## src/rtl/cpu_pkg.sv

```systemverilog
// Shared types and constants for the CPU register-file family.
// Holds the clear-engine state encoding, default widths and a constant-safe clog2.
package cpu_pkg;

  localparam int DEF_DATA_W = 32;
  localparam int DEF_ADDR_W = 4;

  typedef enum logic [1:0] {
    ST_IDLE  = 2'd0,
    ST_CLEAR = 2'd1,
    ST_DONE  = 2'd2
  } clr_state_e;

  function automatic int clog2(input int v);
    int r;
    r = 0;
    for (int i = 0; i < 31; i++) begin
      if ((32'sd1 <<< i) < v) r = i + 1;
    end
    return r;
  endfunction

endpackage

```

## src/rtl/reg_file_rd_port.sv

```systemverilog
// One registered read port: R0 gating, range check, optional write bypass.
// Latency 1 cycle; no read enable, output updates every cycle.
module reg_file_rd_port
  import cpu_pkg::*;
#(
  parameter int DATA_W   = DEF_DATA_W,
  parameter int ADDR_W   = DEF_ADDR_W,
  parameter int NUM_REGS = 16,
  parameter int R0_ZERO  = 1,
  parameter int BYPASS   = 1
) (
  input  logic              clk_i,
  input  logic              reset_i,
  input  logic [ADDR_W-1:0] rd_addr_i,
  input  logic              rd_ba_i,
  input  logic [DATA_W-1:0] regs_i [NUM_REGS],
  input  logic              wr_ok_i,
  input  logic [ADDR_W-1:0] wr_addr_i,
  input  logic [DATA_W-1:0] wr_data_i,
  output logic [DATA_W-1:0] rd_data_o
);

  localparam logic [ADDR_W:0] NUM_REGS_W = (ADDR_W + 1)'(NUM_REGS);

  logic [DATA_W-1:0] stored;
  logic [DATA_W-1:0] rd_data_d;
  logic [DATA_W-1:0] rd_data_q;
  logic              in_range;

  assign in_range = {1'b0, rd_addr_i} < NUM_REGS_W;

  always_comb begin
    stored = '0;
    for (int r = 0; r < NUM_REGS; r++) begin
      if (rd_addr_i == ADDR_W'(r)) stored = regs_i[r];
    end
  end

  // Priority order matters: BA gating beats bypass on R0.
  always_comb begin
    rd_data_d = stored;
    if ((R0_ZERO != 0) && rd_ba_i && (rd_addr_i == '0)) begin
      rd_data_d = '0;
    end else if (!in_range) begin
      rd_data_d = '0;
    end else if ((BYPASS != 0) && wr_ok_i && (wr_addr_i == rd_addr_i)) begin
      rd_data_d = wr_data_i;
    end
  end

  always_ff @(posedge clk_i or posedge reset_i) begin
    if (reset_i) rd_data_q <= '0;
    else         rd_data_q <= rd_data_d;
  end

  assign rd_data_o = rd_data_q;

endmodule

```

## src/rtl/reg_file_mp.sv

```systemverilog
// Multi-read-port register file with one write port and a sequential clear engine.
// Reads land 1 cycle after address; writes during clear or out of range are dropped and flagged.
module reg_file_mp
  import cpu_pkg::*;
#(
  parameter int DATA_W   = DEF_DATA_W,
  parameter int ADDR_W   = DEF_ADDR_W,
  parameter int NUM_REGS = 16,
  parameter int NUM_RD   = 2,
  parameter int R0_ZERO  = 1,
  parameter int BYPASS   = 1
) (
  input  logic                     clk,
  input  logic                     reset,
  input  logic                     wr_en,
  input  logic [ADDR_W-1:0]        wr_addr,
  input  logic [DATA_W-1:0]        wr_data,
  input  logic [NUM_RD*ADDR_W-1:0] rd_addr,
  input  logic [NUM_RD-1:0]        rd_ba,
  output logic [NUM_RD*DATA_W-1:0] rd_data,
  input  logic                     clr_req,
  output logic                     busy,
  output logic                     clr_done,
  output logic                     wr_drop
);

  localparam int              IDX_W      = clog2(NUM_REGS) + 1;
  localparam logic [IDX_W-1:0] LAST_IDX  = IDX_W'(NUM_REGS - 1);
  localparam logic [ADDR_W:0] NUM_REGS_W = (ADDR_W + 1)'(NUM_REGS);

  logic [DATA_W-1:0] regs_q [NUM_REGS];
  clr_state_e        state_q, state_d;
  logic [IDX_W-1:0]  idx_q, idx_d;
  logic              wr_drop_q, wr_drop_d;
  logic              wr_ok;

  assign busy     = (state_q == ST_CLEAR);
  assign clr_done = (state_q == ST_DONE);
  assign wr_drop  = wr_drop_q;

  assign wr_ok     = wr_en && !busy && ({1'b0, wr_addr} < NUM_REGS_W);
  assign wr_drop_d = wr_en && !wr_ok;

  always_comb begin
    state_d = state_q;
    idx_d   = idx_q;
    unique case (state_q)
      ST_IDLE: begin
        if (clr_req) begin
          state_d = ST_CLEAR;
          idx_d   = '0;
        end
      end
      ST_CLEAR: begin
        idx_d = idx_q + IDX_W'(1);
        if (idx_q == LAST_IDX) state_d = ST_DONE;
      end
      ST_DONE: state_d = ST_IDLE;
      default: state_d = ST_IDLE;
    endcase
  end

  always_ff @(posedge clk or posedge reset) begin
    if (reset) begin
      state_q   <= ST_IDLE;
      idx_q     <= '0;
      wr_drop_q <= 1'b0;
    end else begin
      state_q   <= state_d;
      idx_q     <= idx_d;
      wr_drop_q <= wr_drop_d;
    end
  end

  // wr_ok is already false while clearing, so the two branches never collide.
  always_ff @(posedge clk or posedge reset) begin
    if (reset) begin
      for (int r = 0; r < NUM_REGS; r++) regs_q[r] <= '0;
    end else begin
      for (int r = 0; r < NUM_REGS; r++) begin
        if (busy && (idx_q == IDX_W'(r)))              regs_q[r] <= '0;
        else if (wr_ok && (wr_addr == ADDR_W'(r)))     regs_q[r] <= wr_data;
      end
    end
  end

  for (genvar p = 0; p < NUM_RD; p++) begin : g_rd
    reg_file_rd_port #(
      .DATA_W   (DATA_W),
      .ADDR_W   (ADDR_W),
      .NUM_REGS (NUM_REGS),
      .R0_ZERO  (R0_ZERO),
      .BYPASS   (BYPASS)
    ) u_rd (
      .clk_i     (clk),
      .reset_i   (reset),
      .rd_addr_i (rd_addr[p*ADDR_W +: ADDR_W]),
      .rd_ba_i   (rd_ba[p]),
      .regs_i    (regs_q),
      .wr_ok_i   (wr_ok),
      .wr_addr_i (wr_addr),
      .wr_data_i (wr_data),
      .rd_data_o (rd_data[p*DATA_W +: DATA_W])
    );
  end

endmodule
```

## config.mk

```make
export PLATFORM = asap7
export DESIGN_NAME = reg_file_mp
export DESIGN_NICKNAME = d
export VERILOG_FILES = /design/src/rtl/cpu_pkg.sv /design/src/rtl/reg_file_rd_port.sv /design/src/rtl/reg_file_mp.sv
export SDC_FILE = /design/constraint.sdc
export NUM_CORES = 2
export LEC_CHECK = 0
export BUFFER_PORTS_ARGS = -buffer_cell BUFx2_ASAP7_75t_R
export CAP_MARGIN = 40
export CORE_MARGIN = 1
export CORE_UTILIZATION = 52
export CORNER = BC
export CTS_BUF_LIST = BUFx2_ASAP7_75t_R BUFx4_ASAP7_75t_R BUFx8_ASAP7_75t_R
export DETAILED_ROUTE_END_ITERATION = 10
export PLACE_DENSITY = 0.71
export SYNTH_ARGS = -nofsm -noshare
export SYNTH_HDL_FRONTEND = slang
export SYNTH_SLANG_ARGS = --single-unit
```

## constraint.sdc

```tcl
# times in ps, capacitances in fF
create_clock -name clk -period 1490 [get_ports clk]
set_clock_uncertainty 5 [all_clocks]
set_input_delay 149 -clock clk [delete_from_list [all_inputs] [get_ports clk]]
set_output_delay 149 -clock clk [all_outputs]
set_load 2 [all_outputs]
```

==> flow_summary.toml <==
[clocking]
clock-sinks = 584
cts_hold_buf = 0
cts_resized = 0
htree_levels = 3
cts_setup_buffers = 0
clk_latency_ps = 73
cts_tree = "done"
clock_path_buffers = 3
numCtsBuffers = 69
clk_pin_slew_worst_paths_ps = 12
root_buffer = "BUFx8"

[final_layout]
layout-drive-gt1-share = 0.234
area_growth_pct = 8.29
num-nets-final = 4172
multi_input_area_um2 = 234
fill_cells = 5130
regArea_um2 = 221
antenna-diode-count = 0

[run]
drv_cap = 0

[pwr]
cellLeakagePower_nw = 280
p_int_mw = 1.31
clkPwrFrac = 0.250
p_comb_frac = 0.323
switching_share = 0.357
switchingPower_mw = 0.728
ir_drop_mv = 1.04
pwr-share-seq = 0.427
total_power_mw = 2.04
p_per_area_nw_per_um2 = 3700

[grt]
grt_usage = 0.190
use_m3 = 0.372
grt_remaining_overflow = 0
grt_start_max_net_pins = 117
grt_pass1_vias = 36700
grt_pass1_wl_um = 25000
grt-busiest-layer = "M2"
use_m4 = 0.102
grtUsagem2 = 0.410

[floorplanning]
start_util = 0.525
die_area_um2 = 1110
core_um2 = 969
die_x_um = 33.3
rows = 115
pin_count = 117
die_h_um = 33.3

[yosys]
synthTopCellsByCount = "DFFASRHQNx1 (584), INVx1 (508), AO32x1 (438)"
synth_top_area_cell = "DFFASRHQNx1"
syn_inst = 3684
seq_area_frac_synth = 0.435
ys_async_sr_fraction = 1.00
synth_warnings = 1
postSynthAreaPerCell_um2 = 0.138
synth_top_area_frac = 0.435
yosysMostFrequentCell = "DFFASRHQNx1"
ys_types = 41
ys_seq_elements = 584
synth_flop_cell = "DFFASRHQNx1"
netlist_area_um2 = 509
synth_area_leaders = "DFFASRHQNx1 (44%), AO32x1 (10%), OA21x2 (6.1%)"

[setup_path]
critPathArrivalTime_ps = 559
crit_chain = "BUFx3 > INVx3 > BUFx3 > AND2x4 > NAND2x1 > OA21x2 > AND4x1 > OAI21x1 > OA211x2"
critPathMaxStageDelay_ps = 74
crit_fanout = 40
crit_required_ps = 1551
crit_path_start_kind = "input port"
r2r_slack_ps = 1071
crit_slowest_cell = "NAND2x1"
cp-end-kind = "register"
critical_path_class = "in -> reg"
crit_top_cell = "BUFx3"

[timing]
setup_tns_ps = 0
relSlewSlack = -0.0600
worst_slew_pin_slew_ps = 339
holdWs_ps = 43.8
finalSetupViolations = 0
fmax_ghz = 2.01
setup_ws_ps = 992
rsz0062_at_grt = "no"
layout_min_cycle_time_ps = 498
min_period_over_period = 0.334
slew_viol_final = 24
finalHoldViolations = 0

[routing]
vias = 44100
drt_first_pass_iters = 7
first_iter_violations = 1733
drc = 0
wire_per_inst_um = 4.06
drtAntennaViolNets = 0
vias_per_cell = 9.90
routed_wl_um = 18100

[placement]
port-buffer-count = 116
routabilityCongestion = 0.629
post-place-ws_ps = 929
place_hpwl_um = 11000

[min_path]
hold_path.class = "reg -> reg"

[status]
status = "finished, violations left"
violations = "max-slew violations"
==> area by class of cell <==
class | instances | share of cell area
well taps | 288 | 0.0152
repair buffers | 195 | 0.0391
multi-input cells | 2174 | 0.425
tie cells | 584 | 0.0464
inverters | 514 | 0.0411
clock buffers | 110 | 0.0310
flip-flops and latches | 584 | 0.402
clock inverters | 6 | 0.000768
==> metal layers <==
layer / up-vias / share of wire / wire length [µm]
M7: - / 0.00022 / 4
M6: 2 / 0.0032 / 58
M5: 61 / 0.047 / 849
M4: 757 / 0.22 / 4020
M3: 5892 / 0.47 / 8440
M2: 23600 / 0.26 / 4740
M1: 13800 / - / -
==> worst max-delay path: cells and delay by family <==
family	cells	cell delay (ps)
buf+inv	3	142
simple gates	3	136
compound gates	3	68
==> layout by cell type (no fill, tap or decap), types with 38 or more instances in the layout <==
cell         instances
DFFASRHQNx1        584
TIEHIx1            584
INVx1              506
AO32x1             438
OA21x2             303
AO21x1             253
OA211x2            192
NAND2x1            189
BUFx2              135
OR3x1              127
BUFx8               89
AND3x1              85
OAI22x1             81
OAI21x1             75
NOR2x1              68
OA22x2              65
AO221x1             45
BUFx3               38
==> kinds of logic after synthesis <==
family                 count (synthesis)  share of synthesized area
XOR/XNOR                               8                    0.00252
buffers and inverters                925                      0.106
AO/OA/AOI/OAI                       1523                      0.341
other                                  1                  0.0000860
flip-flops                           584                      0.435
AND/OR/NAND/NOR                      643                      0.115
==> registers in the layout, summed over array words and instances (netlist names) <==
signal,count
g_rd.u_rd.rd_data_o,64
idx_q,5
regs_q,512
state_q,2
wr_drop,1
==> per-stage QoR <==
stage / cells / area (µm²) / util
detailed placement: 4334 / 532 / 0.549
global placement: 4302 / 524 / 0.541
global route: 4455 / 551 / 0.568
CTS: 4450 / 549 / 0.567
finish: 4455 / 551 / 0.568
floorplan: 4267 / 534 / -
==> power groups by stage <==
stage	combinational [mW]	sequential, mW	clock (mW)
2_1_floorplan	0.542	0.864	0
3_3_place_gp	0.621	0.875	0
3_5_place_dp	0.643	0.876	0
4_1_cts	0.644	0.867	0.505
5_1_grt	0.680	0.879	0.525
6_report	0.659	0.870	0.510
==> worst paths after layout <==
path,startpoint,end,depth (start not counted)
max in group asynchronous,reset,regs_q[43],7
worst max register to register,state_q[1],regs_q[296],8
worst max-delay path,rd_addr[4],g_rd[1].u_rd.rd_data_o[4],9
worst min-delay path,regs_q[110],regs_q[110],2
worst min register to register,regs_q[110],regs_q[110],2
min in group asynchronous,reset,regs_q[285],2
(Power assumes the default switching activity.)
